$ cat config.mk
export PLATFORM = ihp-sg13g2
export DESIGN_NAME = fifo_stream_reader
export DESIGN_NICKNAME = d
export VERILOG_FILES = /design/src/rtl/fifo_pkg.sv /design/src/rtl/skid_buf2.sv /design/src/rtl/fifo_stream_reader.sv
export SDC_FILE = /design/constraint.sdc
export NUM_CORES = 1
export LEC_CHECK = 0
export BUFFER_PORTS_ARGS = -buffer_cell sg13g2_buf_2
export CORE_ASPECT_RATIO = 0.6
export CORE_MARGIN = 18
export CORE_UTILIZATION = 35
export CTS_CLUSTER_SIZE = 4
export DETAILED_ROUTE_END_ITERATION = 6
export PLACE_DENSITY_LB_ADDON = 0.1
export SKIP_LAST_GASP = 1
export SLEW_MARGIN = 20
export SYNTH_ARGS = -nofsm -noshare
export SYNTH_HDL_FRONTEND = slang
export SYNTH_HIERARCHICAL = 1
export SYNTH_SLANG_ARGS = --single-unit
$ cat constraint.sdc
create_clock -name clk -period 1.2 [get_ports clk]
set_clock_uncertainty 0.2 [all_clocks]
set_input_delay 0.18 -clock clk [delete_from_list [all_inputs] [get_ports clk]]
set_output_delay 0.18 -clock clk [all_outputs]
set_load 0.02 [all_outputs]
$ cat src/rtl/fifo_pkg.sv
// Shared types and sizing helpers for the FIFO stream reader slice.
package fifo_pkg;

  typedef enum logic [1:0] {IDLE, RUN, DRAIN} rd_state_t;

  localparam int SKID_DEPTH = 2;

  function automatic int cnt_w(input int n);
    return (n > 1) ? $clog2(n) : 1;
  endfunction

endpackage

$ cat src/rtl/skid_buf2.sv
// Two-entry {data, last} buffer that absorbs the FIFO read latency.
module skid_buf2
  import fifo_pkg::*;
#(
  parameter int WIDTH = 32
) (
  input  logic             clk,
  input  logic             rstn,
  input  logic             push,
  input  logic [WIDTH-1:0] push_data,
  input  logic             push_last,
  input  logic             pop,
  output logic [1:0]       occ,
  output logic [WIDTH-1:0] head_data,
  output logic             head_last
);

  logic [WIDTH-1:0] data_mem [SKID_DEPTH];
  logic             last_mem [SKID_DEPTH];
  logic             wr_ptr;
  logic             rd_ptr;

  always_ff @(posedge clk or negedge rstn) begin
    if (!rstn) begin
      occ    <= '0;
      wr_ptr <= 1'b0;
      rd_ptr <= 1'b0;
    end else begin
      if (push) wr_ptr <= ~wr_ptr;
      if (pop)  rd_ptr <= ~rd_ptr;
      case ({push, pop})
        2'b10:   occ <= occ + 2'd1;
        2'b01:   occ <= occ - 2'd1;
        default: occ <= occ;
      endcase
    end
  end

  // Storage carries no reset; the head mux forces zeros while empty.
  always_ff @(posedge clk) begin
    if (push) begin
      data_mem[wr_ptr] <= push_data;
      last_mem[wr_ptr] <= push_last;
    end
  end

  assign head_data = (occ != 2'd0) ? data_mem[rd_ptr] : '0;
  assign head_last = (occ != 2'd0) ? last_mem[rd_ptr] : 1'b0;

  a_occ_range: assert property (@(posedge clk) disable iff (!rstn)
    occ <= 2'(SKID_DEPTH));
  a_no_overflow: assert property (@(posedge clk) disable iff (!rstn)
    !(push && !pop && occ == 2'(SKID_DEPTH)));

endmodule

$ cat src/rtl/fifo_stream_reader.sv
// Pops words from a synchronous FIFO and streams them out with a per-burst last flag.
module fifo_stream_reader
  import fifo_pkg::*;
#(
  parameter int WIDTH     = 32,
  parameter int BURST_LEN = 4
) (
  input  logic             clk,
  input  logic             rstn,
  input  logic             en,
  input  logic             fifo_empty,
  output logic             fifo_rd_en,
  input  logic [WIDTH-1:0] fifo_data,
  output logic             m_valid,
  input  logic             m_ready,
  output logic [WIDTH-1:0] m_data,
  output logic             m_last,
  output logic             busy
);

  localparam int CNT_W = cnt_w(BURST_LEN);

  rd_state_t        state;
  rd_state_t        state_nxt;
  logic             inflight;
  logic [CNT_W-1:0] burst_cnt;
  logic [1:0]       occ;
  logic             pop;
  logic             cap_last;
  logic [2:0]       pending;

  assign m_valid = (occ != 2'd0);
  assign pop     = m_valid & m_ready;

  // Slots claimed after this cycle; a new read is only safe if one stays free.
  assign pending    = {1'b0, occ} + {2'b00, inflight} - {2'b00, pop};
  assign fifo_rd_en = (state == RUN) & ~fifo_empty & (pending < 3'd2);

  assign cap_last = (burst_cnt == CNT_W'(BURST_LEN - 1));
  assign busy     = (state != IDLE) | (occ != 2'd0) | inflight;

  always_comb begin
    state_nxt = state;
    case (state)
      IDLE:    if (en) state_nxt = RUN;
      RUN:     if (!en) state_nxt = DRAIN;
      DRAIN: begin
        if (en)                                   state_nxt = RUN;
        else if (!inflight && (occ == 2'd0))      state_nxt = IDLE;
      end
      default: state_nxt = IDLE;
    endcase
  end

  always_ff @(posedge clk or negedge rstn) begin
    if (!rstn) begin
      state     <= IDLE;
      inflight  <= 1'b0;
      burst_cnt <= '0;
    end else begin
      state    <= state_nxt;
      inflight <= fifo_rd_en;
      // Burst position survives IDLE/DRAIN so partial bursts resume.
      if (inflight) burst_cnt <= cap_last ? '0 : burst_cnt + CNT_W'(1);
    end
  end

  skid_buf2 #(.WIDTH(WIDTH)) u_skid (
    .clk       (clk),
    .rstn      (rstn),
    .push      (inflight),
    .push_data (fifo_data),
    .push_last (cap_last),
    .pop       (pop),
    .occ       (occ),
    .head_data (m_data),
    .head_last (m_last)
  );

endmodule
$ cat ihp-sg13g2_excerpts/config.mk
# From ihp-sg13g2/config.mk (excerpt)
# A value set with ?= is a default, which the design's own settings replace.
export DONT_USE_CELLS += \
sg13g2_lgcp_1 \
sg13g2_sighold \
sg13g2_slgcp_1 \
sg13g2_dfrbp_2
export IO_PLACER_V ?= Metal2
export IO_PLACER_H ?= Metal3
export MIN_ROUTING_LAYER    ?= Metal2
export MAX_ROUTING_LAYER    ?= Metal5
$ cat ihp-sg13g2_excerpts/tech.lef
# From ihp-sg13g2/lef/sg13g2_tech.lef (excerpt)
LAYER Metal2
  TYPE ROUTING ;
  DIRECTION VERTICAL ;
  PITCH 0.48 ;
  WIDTH 0.20 ;
END Metal2
LAYER Metal3
  TYPE ROUTING ;
  DIRECTION HORIZONTAL ;
  PITCH 0.42 ;
  WIDTH 0.20 ;
END Metal3
LAYER Metal4
  TYPE ROUTING ;
  DIRECTION VERTICAL ;
  PITCH 0.48 ;
  WIDTH 0.20 ;
END Metal4
LAYER Metal5
  TYPE ROUTING ;
  DIRECTION HORIZONTAL ;
  PITCH 0.42 ;
  WIDTH 0.20 ;
END Metal5
# From ihp-sg13g2/lef/sg13g2_stdcell.lef (excerpt)
SITE CoreSite
  CLASS CORE ;
  SIZE 0.48 BY 3.78 ;
END CoreSite
$ cat ihp-sg13g2_excerpts/setRC.tcl
# From ihp-sg13g2/setRC.tcl (excerpt)
# kohm/um and pF/um, for estimates until the routed wires are extracted.
set_layer_rc -layer Metal2 -resistance 2.53519E-03 -capacitance 1.69121E-04
set_layer_rc -layer Metal3 -resistance 1.54329E-03 -capacitance 1.82832E-04
set_layer_rc -layer Metal4 -resistance 6.31424E-04 -capacitance 1.66454E-04
set_layer_rc -layer Metal5 -resistance 6.84051E-04 -capacitance 8.57431E-05
set_wire_rc -signal -resistance 2.07259E-03 -capacitance 1.73072E-04
set_wire_rc -clock -resistance 2.48603E-03 -capacitance 1.44812E-04
$ cat ihp-sg13g2_excerpts/cells.lib
/* An excerpt, not the whole library; the values are those that the flow read. It holds, for a
   selection of cell families, the type with the most total area after synthesis of the first run.
   It also covers part of the worst setup path after layout of the first run. Some of that path's
   arcs have their delay table, in full. The other tables are samples, cut to their first index
   points. Other cells, attributes and tables are omitted. */
/* ihp-sg13g2/lib/sg13g2_stdcell_typ_1p20V_25C.lib */
library (sg13g2_stdcell_typ_1p20V_25C) {
  delay_model : table_lookup;
  capacitive_load_unit (1,pf);
  leakage_power_unit : "1pW";
  time_unit : "1ns";
  voltage_unit : "1V";
  nom_temperature : 25;
  nom_voltage : 1.2;
  operating_conditions (sg13g2_stdcell_typ_1p20V_25C) {
    process : 1;
    temperature : 25;
    voltage : 1.2;
  }
  power_lut_template (POWER_7x7ds1) {
    variable_1 : input_transition_time;
    variable_2 : total_output_net_capacitance;
  }
  lu_table_template (TIMING_DELAY_7x7ds1) {
    variable_1 : input_net_transition;
    variable_2 : total_output_net_capacitance;
  }
  power_lut_template (passive_POWER_7x1ds1) {
    variable_1 : input_transition_time;
  }
  cell (sg13g2_a21oi_1) {
    area : 9.072;
    cell_leakage_power : 114.477;
    pin (Y) {
      direction : "output";
      function : "!((A1*A2)+B1)";
      max_capacitance : 0.3;
    }
    pin (A1) {
      direction : "input";
      capacitance : 0.00301392;
    }
    pin (A2) {
      direction : "input";
      capacitance : 0.00304949;
    }
    pin (B1) {
      direction : "input";
      capacitance : 0.00287829;
    }
  }
  cell (sg13g2_a21oi_2) {
    area : 14.5152;
    pin (Y) {
      direction : "output";
      function : "!((A1*A2)+B1)";
      max_capacitance : 0.6;
      timing () {
        related_pin : "A1";
        timing_sense : negative_unate;
        timing_type : combinational;
        cell_fall (TIMING_DELAY_7x7ds1) {
          index_1 ("0.0186, 0.0966, 0.174, 0.3294, 0.6408, 1.263, 2.5074");
          index_2 ("0.001, 0.0468, 0.078, 0.1296, 0.216, 0.36, 0.6");
          values ( \
            "0.0360945, 0.133629, 0.197825, 0.303535, 0.480483, 0.774502, 1.26474", \
            "0.0637239, 0.17566, 0.240317, 0.346135, 0.522742, 0.817585, 1.30751", \
            "0.0806653, 0.212489, 0.280869, 0.38807, 0.564745, 0.85905, 1.34941", \
            "0.103948, 0.270867, 0.350547, 0.467041, 0.647822, 0.942339, 1.43191", \
            "0.136403, 0.357858, 0.45845, 0.598073, 0.801582, 1.10925, 1.60085", \
            "0.179835, 0.48178, 0.614215, 0.795996, 1.04603, 1.40259, 1.93011", \
            "0.237309, 0.647697, 0.831107, 1.07427, 1.40553, 1.85557, 2.48591" \
          );
        }
      }
    }
    pin (A1) {
      direction : "input";
      capacitance : 0.00581304;
    }
    pin (A2) {
      direction : "input";
      capacitance : 0.00608028;
    }
    pin (B1) {
      direction : "input";
      capacitance : 0.00564011;
    }
  }
  cell (sg13g2_buf_2) {
    area : 9.072;
    pin (X) {
      direction : "output";
      function : "A";
      max_capacitance : 0.6;
      timing () {
        related_pin : "A";
        timing_sense : positive_unate;
        timing_type : combinational;
        cell_rise (TIMING_DELAY_7x7ds1) {
          index_1 ("0.0186, 0.0966, 0.174, 0.3294, 0.6408, 1.263, 2.5074");
          index_2 ("0.001, 0.0468, 0.078, 0.1296, 0.216, 0.36, 0.6");
          values ( \
            "0.0560683, 0.126202, 0.169967, 0.241918, 0.362315, 0.562233, 0.895548", \
            "0.0935084, 0.164723, 0.20844, 0.280341, 0.400506, 0.601202, 0.934418", \
            "0.117733, 0.190429, 0.234213, 0.306203, 0.42641, 0.626761, 0.960431", \
            "0.152792, 0.229717, 0.272788, 0.344359, 0.46425, 0.664215, 0.997503", \
            "0.200937, 0.287749, 0.330368, 0.401223, 0.520785, 0.719891, 1.05289", \
            "0.26609, 0.368462, 0.411913, 0.48229, 0.601108, 0.800279, 1.13212", \
            "0.354724, 0.48041, 0.528316, 0.600564, 0.719995, 0.917843, 1.24889" \
          );
        }
      }
    }
    pin (A) {
      direction : "input";
      capacitance : 0.00261926;
    }
  }
  cell (sg13g2_dfrbpq_1) {
    area : 48.9888;
    cell_leakage_power : 510.516;
    pin (Q) {
      direction : "output";
      function : "IQ";
      max_capacitance : 0.3;
    }
    pin (CLK) {
      direction : "input";
      capacitance : 0.00276968;
      internal_power () {
        rise_power (passive_POWER_7x1ds1) {
          index_1 ("0.0186, 0.0966, 0.174");
          values ( \
            "0.0110468, 0.0106605, 0.0106869" \
          );
        }
      }
    }
    pin (D) {
      direction : "input";
      capacitance : 0.00141962;
    }
    pin (RESET_B) {
      direction : "input";
      capacitance : 0.00508666;
    }
    ff (IQ,IQN) {
      clear : "RESET_B'";
      clocked_on : "CLK";
      next_state : "D";
    }
  }
  cell (sg13g2_mux2_1) {
    area : 18.144;
    cell_leakage_power : 246.339;
    pin (X) {
      direction : "output";
      function : "(!S*A0)+(S*A1)";
      max_capacitance : 0.3;
      internal_power () {
        related_pin : "S";
        rise_power (POWER_7x7ds1) {
          index_1 ("0.0186, 0.0966, 0.174");
          index_2 ("0.001, 0.0234");
          values ( \
            "0.00907677, 0.00945737", \
            "0.00898543, 0.00934673", \
            "0.00895423, 0.00924473" \
          );
        }
      }
    }
    pin (A0) {
      direction : "input";
      capacitance : 0.00278055;
    }
    pin (A1) {
      direction : "input";
      capacitance : 0.00288461;
    }
    pin (S) {
      direction : "input";
      capacitance : 0.00505031;
    }
  }
  cell (sg13g2_nor3_2) {
    area : 16.3296;
    pin (Y) {
      direction : "output";
      function : "!(A+B+C)";
      max_capacitance : 0.6;
      timing () {
        related_pin : "C";
        timing_sense : negative_unate;
        timing_type : combinational;
        cell_rise (TIMING_DELAY_7x7ds1) {
          index_1 ("0.0186, 0.0966, 0.174, 0.3294, 0.6408, 1.263, 2.5074");
          index_2 ("0.001, 0.0468, 0.078, 0.1296, 0.216, 0.36, 0.6");
          values ( \
            "0.0462979, 0.253526, 0.390759, 0.617562, 0.997037, 1.62928, 2.68308", \
            "0.0695274, 0.282839, 0.420789, 0.648393, 1.02916, 1.66096, 2.71514", \
            "0.0837911, 0.313448, 0.451341, 0.678827, 1.05892, 1.69223, 2.74592", \
            "0.103388, 0.372808, 0.514885, 0.74282, 1.1224, 1.75539, 2.80949", \
            "0.131708, 0.469908, 0.631673, 0.872589, 1.25616, 1.88833, 2.94145", \
            "0.171893, 0.606864, 0.806901, 1.08925, 1.50625, 2.1514, 3.20189", \
            "0.229713, 0.794729, 1.05377, 1.40776, 1.91268, 2.63493, 3.73142" \
          );
        }
      }
    }
    pin (A) {
      direction : "input";
      capacitance : 0.00575969;
    }
    pin (B) {
      direction : "input";
      capacitance : 0.0057518;
    }
    pin (C) {
      direction : "input";
      capacitance : 0.00557185;
    }
  }
}
# The excerpt's cells in the synthesized netlist of the first run
# synth_cells_by_type
lib_cell	count	area_um2
dfrbpq_1	75	3674.2
mux2_1	63	1143.1
a21oi_1	37	335.7
buf_2	4	36.3
types not in the excerpt (19)	108	1155.8
all cells	287	6345.0

# Worst setup path after layout of the first run, arc by arc
# Loads are pin plus wire capacitance. Wire resistance can move a delay away from a plain table lookup.
# layout_launch
path_type	register -> output
launch_clock_arrival_ns	0.2945
# layout_arcs
lib_cell	arc	edge_in_out	wire_delay_in_ns	input_transition_ns	load_cap_pF	arc_delay_ns
dfrbpq_2	CLK to Q	rise to fall	0.0000	0.0274	0.0220	0.1996
buf_1	A to X	fall to fall	0.0002	0.0463	0.0114	0.0901
o21ai_1	A2 to Y	fall to rise	0.0002	0.0444	0.0104	0.1354
a21oi_2	A1 to Y	rise to fall	0.0002	0.1350	0.0069	0.0879
nor3_2	C to Y	fall to rise	0.0000	0.0584	0.0081	0.0906
buf_2	A to X	rise to rise	0.0001	0.0895	0.0274	0.1307
# layout_capture
arrival_ns	1.0300
t_required_ns	0.8200
setup_slack_ns	-0.2100

==> results of run 1 <==
metal layers:
layer / vias to the layer above / share of wire (%) / track usage (%) / routed length (um)
Metal1: 1442 / - / - / -
Metal2: 1119 / 51 / 13.3 / 6290
Metal3: 8 / 49 / 10.5 / 6030
Metal4: 0 / 0.58 / 0 / 72
Metal5: - / 0 / 0 / 0
stage by stage:
| stage | std cells | power, mW |
|---|---|---|
| floorplan | 352 | 7.70 |
| global placement | 447 | 8.99 |
| detailed placement | 447 | 9.01 |
| CTS | 515 | 13.4 |
| global route | 524 | 14.4 |
| finish | 524 | 13.8 |
cell usage in the layout, fill, tap and decap left out:
cell type      synthesis  routed
dfrbpq_1              75      71
tiehi                  1      66
buf_2                  4      64
mux2_1                63      63
buf_8                  4      41
nand2b_1              35      35
dlygate4sd3_1          0      34
nand2_1               35      33
a21oi_2                0      30
buf_16                 3      22
buf_1                  6      20
a21oi_1               37       7
inv_1                  2       6
xor2_1                 4       4
dfrbpq_2               0       4
nand2_2                1       3
xnor2_1                3       3
mux2_2                 3       3
buf_4                  0       3
or3_1                  2       2
o21ai_1                2       2
nand3b_1               2       2
or2_1                  1       1
inv_2                  0       1
and2_1                 1       1
nor3_2                 0       1
nor2_2                 1       1
nor2b_2                1       1
final cells by class:
type	count	area (um^2)
fillers	922	7670
flip-flops and latches	75	3680
repair buffers	167	2540
multi-input cells	192	2520
clock buffers	17	749
tie cells	66	479
clock inverters	5	27.2
inverters	2	12.7
worst min-delay path by stage:
stage | startpoint | endpoint | slack [ps]
after detailed placement | burst_cnt[1] | burst_cnt[1] | 80
final | fifo_empty | inflight | -130
after CTS | fifo_empty | inflight | -150
after floorplan | en | state[1] | 30
after global placement | burst_cnt[1] | burst_cnt[1] | 70
after global routing | fifo_empty | inflight | -160
power by group:
part / switching, mW / internal (mW)
clock: 0.856 / 2.00
combinational: 2.11 / 3.31
sequential: 0.441 / 5.05
worst max-delay path, stage by stage (launching register included):
cell      delay, ps
dfrbpq_2        200
buf_1            90
o21ai_1         140
a21oi_2          90
nor3_2           90
buf_2           130
cell families after synthesis:
| kind of cell | count (synthesis) | share of synthesized area [%] |
|---|---|---|
| DFF | 75 | 57.9 |
| buffers and inverters | 19 | 5.06 |
| AOI/OAI and AO/OA | 39 | 5.58 |
| other | 1 | 0.114 |
| xor gates and xnor gates | 7 | 1.60 |
| and+or+nand+nor | 80 | 10.8 |
| muxes | 66 | 19.0 |
state kept, by name, indices dropped and copies added (netlist names):
name             flops
u_skid/occ           2
burst_cnt            2
u_skid/rd_ptr        1
u_skid/last_mem      2
state                2
inflight             1
u_skid/wr_ptr        1
u_skid/data_mem     64
what timing repair did:
item / 4_1_cts / 5_1_grt
hold endpoints to repair: 72 / 1
setup buffers: 12 / 10
pin swaps: 32 / 17
setup endpoints to repair: 35 / 68
gates resized for setup: 81 / 33
==> summary.txt, run 1 <==
Placed design
  • Place WS: 44.9 ps
  • Area after detailed placement: 7560 um^2
  • DP HPWL: 8860 um
  • GP Congestion: 0.499
  • PortBufs: 72

Detailed routing
  • DRC errors left: 0
  • Routed length per instance: 23.6 um
  • Routed WL: 12,400 um
  • DRT antenna net count: 0
  • Iteration-0 DRC Markers: 102
  • Total number of vias: 2,569
  • DR pass1 iterations: 4
  • Vias/cell: 4.90

Global routing
  • Number of global-route vias before repair: 2,910
  • First-pass GRT wire length: 18,800 um
  • Largest net degree at the start of global routing: 17
  • Gr usage total: 5.86%
  • Initial antenna violation count: 0
  • Gr ovfl total: 0

Synthesis
  • Post-synth top area share: 57.9%
  • Dominant cell type by area after synthesis: dfrbpq_1
  • Most common cell in the netlist: dfrbpq_1
  • Post-synthesis cell count: 287
  • Yosys warns: 4
  • Yosys reg bits: 75
  • Synth cell types: 23
  • Syn_area_per_cell: 22.1 um^2
  • Cell area after synthesis: 6340 um^2
  • Seq/Total Area, Yosys: 57.9%
  • Commonest cells in the netlist: dfrbpq_1 (75), mux2_1 (63), a21oi_1 (37)
  • Synth top area cells: dfrbpq_1 (58%), mux2_1 (18%), a21oi_1 (5.3%)
  • Primary FF master, synth: dfrbpq_1

Layout
  • Fin nets: 558
  • Final instance area: 10,000 um^2
  • Final Core Density: 56.6%
  • Layout cell share with drive strength beyond 1: 33.2%
  • Area delta synth->final: 57.8%
  • Ant diodes: 0

Worst setup path
  • R2R Setup Slk: -60 ps
  • Critical path class: flip-flop to output pin
  • FF-to-FF End: u_skid/occ[1]
  • Crit path DAT: 1030 ps
  • CP endpoint kind: output pin
  • Reg2Reg Depth: 8
  • Crit-path max FO: 4
  • Reg2reg start: u_skid/occ[0]
  • CP required: 820 ps
  • Crit path from: u_skid/occ[0]
  • CP startpoint kind: flip-flop
  • CP endpoint: fifo_rd_en

Clocking
  • CTS H-tree lvls: 4
  • Clock insertion delay at the later pin of the skew report: 300 ps
  • # hold bufs at CTS: 34
  • Num CTS Buffers: 17
  • CTS tree: built
  • Clock sinks: 75
  • Reg clk slew, reported paths: 30 ps
  • Root buffer cell: buf_8
  • Clock Tree Buf Depth: 2

Power and ir drop
  • Leak Pwr: 583 nW
  • Pwr/cell area: 1380 nW/um^2
  • Max VDD drop: 28.5 mV

Timing
  • Final setup fails: 37
  • Final setup margin: -210 ps
  • Fin crit period: 1410 ps
  • RSZ-0062 raised after global routing: yes
  • Final hold slack: -125 ps
  • Final Hold Viols: 1
  • Fmax: 0.709 GHz
  • Max-slew violations: 0
  • Sum Neg Setup Slack: -4840 ps
  • Worst slew pin tran: 170 ps
  • Relative max-transition margin: 93.2%
  • Period Utilization, post-route: 117%
  • Max-fanout violation count: 1

Floorplan
  • Die Wd: 210 um
  • Starting density of the core: 35.9%
  • Tapcells: 0
  • I/O Pins: 73
  • Core area: 17,700 um^2
  • Die ar.: 29,400 um^2
  • FP Rows: 27
  • Die Y: 140 um

Worst hold path
  • WHS Path Cells: 3
  • Worst hold path class: primary input to flip-flop

Outcome
  • Failing checks: negative hold slack, max-fanout violations, negative setup slack
  • Status: complete, but fails checks

Flow run
  • Max Cap Viol: 0
(Power assumes the default switching activity.)
==> inputs of run 2 (changes only) <==
--- a/config.mk
+++ b/config.mk
@@ -12,6 +12,7 @@
 export CTS_CLUSTER_SIZE = 4
 export DETAILED_ROUTE_END_ITERATION = 6
 export PLACE_DENSITY_LB_ADDON = 0.1
+export REMOVE_ABC_BUFFERS = 1
 export SKIP_LAST_GASP = 1
 export SLEW_MARGIN = 20
 export SYNTH_ARGS = -nofsm -noshare
==> run 2 against run 1 <==
Fmax grew 2.8%. Register-to-register slack gained 110 ps. Count of clock-buffer cells in the layout is the same. Sequential share of layout area shrank 0.23 points. Flip-flop and latch count is the same. First-iteration DRC count grew 16%. Global-route usage shrank 0.14 points. Largest cell class unchanged. Highest routed layer is now Metal5. The run still ends with negative hold slack, max-fanout violations, negative setup slack unresolved. Via count grew 0.23%.
==> summary.txt, run 2 (synthesis gave the netlist of run 1 again) <==
Outcome
  • Status: complete, but fails checks
  • Failing checks: negative hold slack, max-fanout violations, negative setup slack

Detailed routing
  • Routed length per instance: 23.7 um (+0.23%)
  • DRT antenna net count: 0 (unchanged)
  • DRC errors left: 0 (unchanged)
  • Routed WL: 12,100 um (-2.4%)
  • Vias/cell: 5.05 (+3.0%)
  • DR pass1 iterations: 4 (unchanged)
  • Total number of vias: 2,575 (+0.23%)
  • Iteration-0 DRC Markers: 118 (+16%)

Power and ir drop
  • Pwr/cell area: 1410 nW/um^2 (+2.3%)
  • Total power: 14.2 mW (+3.0%)
  • Max VDD drop: 10.2 mV (-64%)
  • Leak Pwr: 583 nW (about the same)

Timing
  • Max-fanout violation count: 1 (unchanged)
  • Worst slew pin tran: 256 ps (+85.7 ps)
  • RSZ-0062 raised after global routing: yes
  • Final hold slack: -188 ps (-62.3 ps)
  • Fin crit period: 1370 ps (-37.8 ps)
  • Relative max-transition margin: 89.8% (-3.4 points)
  • Period Utilization, post-route: 114% (-3.1 points)
  • Final Hold Viols: 1 (unchanged)
  • Final setup margin: -172 ps (+37.8 ps)
  • Max-slew violations: 0 (unchanged)
  • Final setup fails: 35 (-5.4%)
  • Sum Neg Setup Slack: -5120 ps (-280 ps)
  • Fmax: 0.729 GHz (+2.8%)

Layout
  • Final instance area: 10,100 um^2 (+0.63%)
  • Max reg flops: 64 (unchanged)
  • Largest Register: u_skid/data_mem
  • Ant diodes: 0 (unchanged)
  • Commonest non-fill, non-tap cell in the layout: dfrbpq_1
  • Most frequent cells in the layout: dfrbpq_1 (71), tiehi (66), mux2_1 (63)
  • Final Core Density: 57.0% (+0.36 points)
  • Fin nets: 544 (-2.5%)
  • Layout cell share with drive strength beyond 1: 33.5% (+0.32 points)
  • Area delta synth->final: 58.8%
  • Filler cell count: 910 (-1.3%)

Flow run
  • Max Cap Viol: 0 (unchanged)

Worst hold path
  • WHS Path Cells: 2 (-1)
  • Worst hold path class: primary input to flip-flop

Clocking
  • # hold bufs at CTS: 35 (+2.9%)
  • Reg clk slew, reported paths: 30 ps (about the same)
  • Clock insertion delay at the later pin of the skew report: 290 ps (about the same)
  • Clock sinks: 75 (unchanged)
  • Root buffer cell: buf_8
  • CTS H-tree lvls: 4 (unchanged)
  • Num CTS Buffers: 17 (unchanged)
  • CTS tree: built
  • Clock Tree Buf Depth: 2 (unchanged)

Floorplan
  • FP Rows: 27 (unchanged)
  • I/O Pins: 73 (unchanged)
  • Die Y: 140 um (unchanged)
  • Die ar.: 29,400 um^2 (unchanged)
  • Core area: 17,700 um^2 (unchanged)
  • Tapcells: 0 (unchanged)
  • Die Wd: 210 um (unchanged)
  • Starting density of the core: 35.9% (unchanged)

Placed design
  • Place WS: -2.63 ps (-47.5 ps)
  • DP HPWL: 8740 um (-1.3%)
  • Area after detailed placement: 7590 um^2 (+0.41%)
  • GP Congestion: 0.501 (+0.48%)
  • PortBufs: 72 (unchanged)

Worst setup path
  • CP endpoint kind: output pin
  • CP delay by family, top: buffers and inverters
  • CP startpoint kind: flip-flop
  • CP required: 820 ps (about the same)
  • Crit-path max FO: 8 (+4)
  • Critical path class: flip-flop to output pin
  • Reg2Reg Depth: 7 (-1)
  • CP peak stage delay: 230 ps (+30 ps)
  • Crit path depth: 5 (unchanged)
  • Crit path DAT: 990 ps (-40 ps)
  • Worst path bufs/invs: 3 (+1)
  • Critical path cell sequence: buf_16 > buf_16 > nand2b_1 > a21oi_2 > buf_8
  • Worst path most repeated cell: buf_16
  • Slowest cell on crit path: dfrbpq_2

Global routing
  • Gr ovfl total: 0 (unchanged)
  • Largest net degree at the start of global routing: 17 (unchanged)
  • First-pass GRT wire length: 19,000 um (+0.61%)
  • Initial antenna violation count: 0 (unchanged)
  • Gr usage total: 5.73% (-0.14 points)
  • Number of global-route vias before repair: 2,992 (+2.8%)
## run 2: path summary, 6_finish.rpt
kind,endpoint,slack (ps),startpoint
setup / recovery,m_data[1],-170,u_skid/rd_ptr
hold / removal,inflight,-190,fifo_empty
setup reg to reg,u_skid/occ[1],50,u_skid/occ[1]
hold reg to reg,burst_cnt[1],90,burst_cnt[1]
max in group asynchronous,u_skid/rd_ptr,390,rstn
min in group asynchronous,u_skid/occ[0],220,rstn
## run 2: layout make-up
class,count,area [um^2],area share (%)
multi-input combinational,192,2530,25.1
inverter,2,12.7,0.126
sequential,75,3680,36.5
timing repair buffer,153,2600,25.8
clock buffer,17,749,7.44
tie,66,479,4.76
clock inverter,5,27.2,0.270
## run 2: worst reg2reg max path, delay by kind of cell (launching register included)
family	cells	stage delay (ps)
AND/OR/NAND/NOR	3	250
flip-flops	1	190
buffers and inverters	2	150
AO/OA/AOI/OAI	1	130
XOR/XNOR	1	120
## run 2: what timing repair did
| action | CTS | global route |
|---|---|---|
| pin swaps | 27 | 13 |
| setup buffers | 9 | 2 |
| setup endpoints to repair | 35 | 37 |
| endpoints found under the hold margin | 69 | 1 |
| resized for setup | 76 | 31 |
## run 2: per-stage QoR
| stage | hold slack (ps) | instances |
|---|---|---|
| after floorplan | 32.7 | 335 |
| after global placement | 69.5 | 442 |
| after detailed placement | 71.5 | 442 |
| after CTS | -209 | 508 |
| after global routing | -210 | 510 |
| final | -188 | 510 |
## run 2: per-layer routing
metal / up-vias / track usage [%] / routed length, um
Metal4: 2 / 0 / 101
Metal3: 16 / 10.2 / 5840
Metal5: - / 0 / 13
Metal2: 1142 / 13.0 / 6130
Metal1: 1415 / - / -
## run 2: power breakdown
part | switching (mW) | internal [mW] | total (mW)
clock network | 0.843 | 2.00 | 2.85
registers | 0.443 | 5.05 | 5.49
logic | 2.16 | 3.68 | 5.84
total | 3.44 | 10.7 | 14.2
==> inputs of run 3 (changes only) <==
--- a/config.mk
+++ b/config.mk
@@ -8,7 +8,7 @@
 export BUFFER_PORTS_ARGS = -buffer_cell sg13g2_buf_2
 export CORE_ASPECT_RATIO = 0.6
 export CORE_MARGIN = 18
-export CORE_UTILIZATION = 35
+export CORE_UTILIZATION = 50
 export CTS_CLUSTER_SIZE = 4
 export DETAILED_ROUTE_END_ITERATION = 6
 export PLACE_DENSITY_LB_ADDON = 0.1
==> run 3 against run 2 <==
The flow still finishes with violations (negative hold slack, max-fanout violations, negative setup slack). Fmax increased by 0.33%. First-iteration DRC count decreased by 54%. Design area decreased by 1.8%. Power decreased by 1.6%. Non-clock buffer count decreased by 5. Worst hold slack improved by 66 ps. Sequential share of layout area increased by 0.66 points. Routed wire length increased by 0.80%. Highest routed layer is now Metal4. Count of clock-buffer cells in the layout unchanged.
==> summary.txt, run 3 (synthesis gave the netlist of run 1 again) <==
Floorplan
  • Core area: 12,100 um^2 (-32%)
  • Starting density of the core: 52.6% (+17 points)
  • Die Wd: 181 um (-14%)
  • FP Rows: 22 (-19%)
  • I/O Pins: 73 (unchanged)
  • Tapcells: 0 (unchanged)
  • Die Y: 123 um (-12%)
  • Die ar.: 22,400 um^2 (-24%)

Worst hold path
  • Worst hold path class: primary input to flip-flop
  • WHS Path Cells: 3 (+1)
  • Hold Path Origin: fifo_empty
  • Endpoint, Worst Hold: inflight

Power and ir drop
  • Leak Pwr: 248 nW (-57%)
  • Total power: 13.9 mW (-1.6%)
  • Max VDD drop: 21.0 mV (+110%)
  • Pwr/cell area: 1410 nW/um^2 (+0.15%)

Timing
  • Fin crit period: 1370 ps (-4.46 ps)
  • Period Utilization, post-route: 114% (-0.37 points)
  • Final Hold Viols: 1 (unchanged)
  • Worst slew pin tran: 263 ps (+7.13 ps)
  • Max-fanout violation count: 1 (unchanged)
  • Relative max-transition margin: 89.5% (-0.28 points)
  • RSZ-0062 raised after global routing: yes
  • Max-slew violations: 0 (unchanged)
  • Final setup margin: -168 ps (+4.46 ps)
  • Fmax: 0.731 GHz (+0.33%)
  • Final setup fails: 36 (+2.9%)
  • Final hold slack: -121 ps (+66.2 ps)

Worst setup path
  • CP peak stage delay: 210 ps (-20 ps)
  • Worst path most repeated cell: buf_8
  • R2R Setup Slk: 40 ps (about the same)
  • Critical path cell sequence: nor2_2 > buf_8 > buf_16 > a21oi_2 > buf_8
  • Crit-path max FO: 6 (-2)
  • FF-to-FF End: u_skid/occ[1]
  • CP required: 820 ps (about the same)
  • Crit path DAT: 990 ps (about the same)
  • Critical path class: flip-flop to output pin
  • Worst path bufs/invs: 3 (unchanged)
  • Slowest cell on crit path: dfrbpq_2
  • Reg2reg start: u_skid/occ[1]
  • CP endpoint kind: output pin
  • CP delay by family, top: buffers and inverters
  • CP startpoint kind: flip-flop
  • Reg2Reg Depth: 7 (unchanged)

Placed design
  • PortBufs: 72 (unchanged)
  • Placed cell count: 439 (-0.68%)
  • Area after detailed placement: 7510 um^2 (-1.1%)
  • DP HPWL: 8330 um (-4.7%)
  • Place WS: -17.6 ps (-15.0 ps)
  • GP Congestion: 0.499 (-0.50%)

Layout
  • Area delta synth->final: 55.9%
  • Max reg flops: 64 (unchanged)
  • Commonest non-fill, non-tap cell in the layout: dfrbpq_1
  • Layout cell share with drive strength beyond 1: 33.7% (+0.13 points)
  • Final instance area: 9890 um^2 (-1.8%)
  • Post-route insts no fill: 505 (-0.98%)
  • Ant diodes: 0 (unchanged)
  • Most frequent cells in the layout: dfrbpq_1 (71), tiehi (66), mux2_1 (63)
  • Filler cell count: 421 (-54%)
  • Final Core Density: 82.1% (+25 points)
  • Fin nets: 539 (-0.92%)
  • Largest Register: u_skid/data_mem

Detailed routing
  • DRT Metal2 WL: 6460 um (+5.4%)
  • DR pass1 iterations: 4 (unchanged)
  • Total number of vias: 2,578 (+0.12%)
  • Routed WL: 12,200 um (+0.80%)
  • Metal3 Wirelength: 5710 um (-2.3%)
  • Vias/cell: 5.10 (+1.1%)
  • Metal4 WL: 12 um (-88%)
  • Highest Signal Layer: Metal4
  • DRC errors left: 0 (unchanged)
  • Routed length per instance: 24.1 um (+1.8%)
  • DRT antenna net count: 0 (unchanged)
  • Iteration-0 DRC Markers: 54 (-54%)

Global routing
  • Largest net degree at the start of global routing: 17 (unchanged)
  • Number of global-route vias before repair: 2,811 (-6.0%)
  • First-pass GRT wire length: 18,400 um (-2.7%)
  • Initial antenna violation count: 0 (unchanged)
  • Gr usage total: 7.30% (+1.6 points)
  • Gr ovfl total: 0 (unchanged)

Clocking
  • # hold bufs at CTS: 35 (unchanged)
  • Clock sinks: 75 (unchanged)
  • CTS H-tree lvls: 4 (unchanged)
  • Reg clk slew, reported paths: 30 ps (about the same)
  • Num CTS Buffers: 17 (unchanged)
  • Root buffer cell: buf_8
  • Clock Tree Buf Depth: 2 (unchanged)
  • CTS tree: built
  • Clock insertion delay at the later pin of the skew report: 290 ps (about the same)

Outcome
  • Status: complete, but fails checks
  • Failing checks: negative hold slack, max-fanout violations, negative setup slack

Flow run
  • Max Cap Viol: 0 (unchanged)
run 3: where the power goes:
part | switching, mW | internal, mW | total (mW)
combinational | 2.17 | 3.46 | 5.63
clock | 0.811 | 2.00 | 2.81
sequential | 0.452 | 5.05 | 5.50
total | 3.43 | 10.5 | 13.9
run 3: tightest hold or removal path, stage by stage:
cell,delay [ps]
buf_2,60
nor3_2,30
buf_1,60
run 3: cell type report:
type / count / area (um^2) / area share (%)
clock inverter: 5 / 27.2 / 0.275
clock buffer: 17 / 749 / 7.57
timing repair buffer: 148 / 2400 / 24.3
multi-input combinational: 192 / 2540 / 25.7
inverter: 2 / 12.7 / 0.128
sequential: 75 / 3680 / 37.2
tie: 66 / 479 / 4.84
run 3: through the flow:
stage | hold slack [ps] | TNS (ps)
5_1_grt | -130 | -8220
6_report | -121 | -5560
2_1_floorplan | 32.7 | -17080
3_3_place_gp | 68.2 | -16.1
4_1_cts | -193 | -5980
3_5_place_dp | 74.3 | -118
run 3: what timing repair did:
action | in CTS | in global routing
pin swaps | 6 | 4
setup endpoints to repair | 43 | 75
setup buffers | 6 | 3
resized for setup | 88 | 20
hold endpoints to repair | 69 | 1
run 3: worst max path at each step:
stage | start | endpoint | cells past startpoint
2_1_floorplan | inflight | u_skid/data_mem[0][0] | 2
4_1_cts | u_skid/occ[1] | busy | 4
3_3_place_gp | u_skid/occ[1] | m_data[10] | 5
5_1_grt | u_skid/occ[0] | m_data[28] | 5
3_5_place_dp | inflight | u_skid/data_mem[0][2] | 3
6_report | u_skid/occ[0] | m_data[28] | 5
run 3: per-layer routing:
layer	up-vias	GRT usage (%)
Metal1	1407	-
Metal2	1165	17.1
Metal3	6	12.6
Metal4	0	0
Metal5	-	0
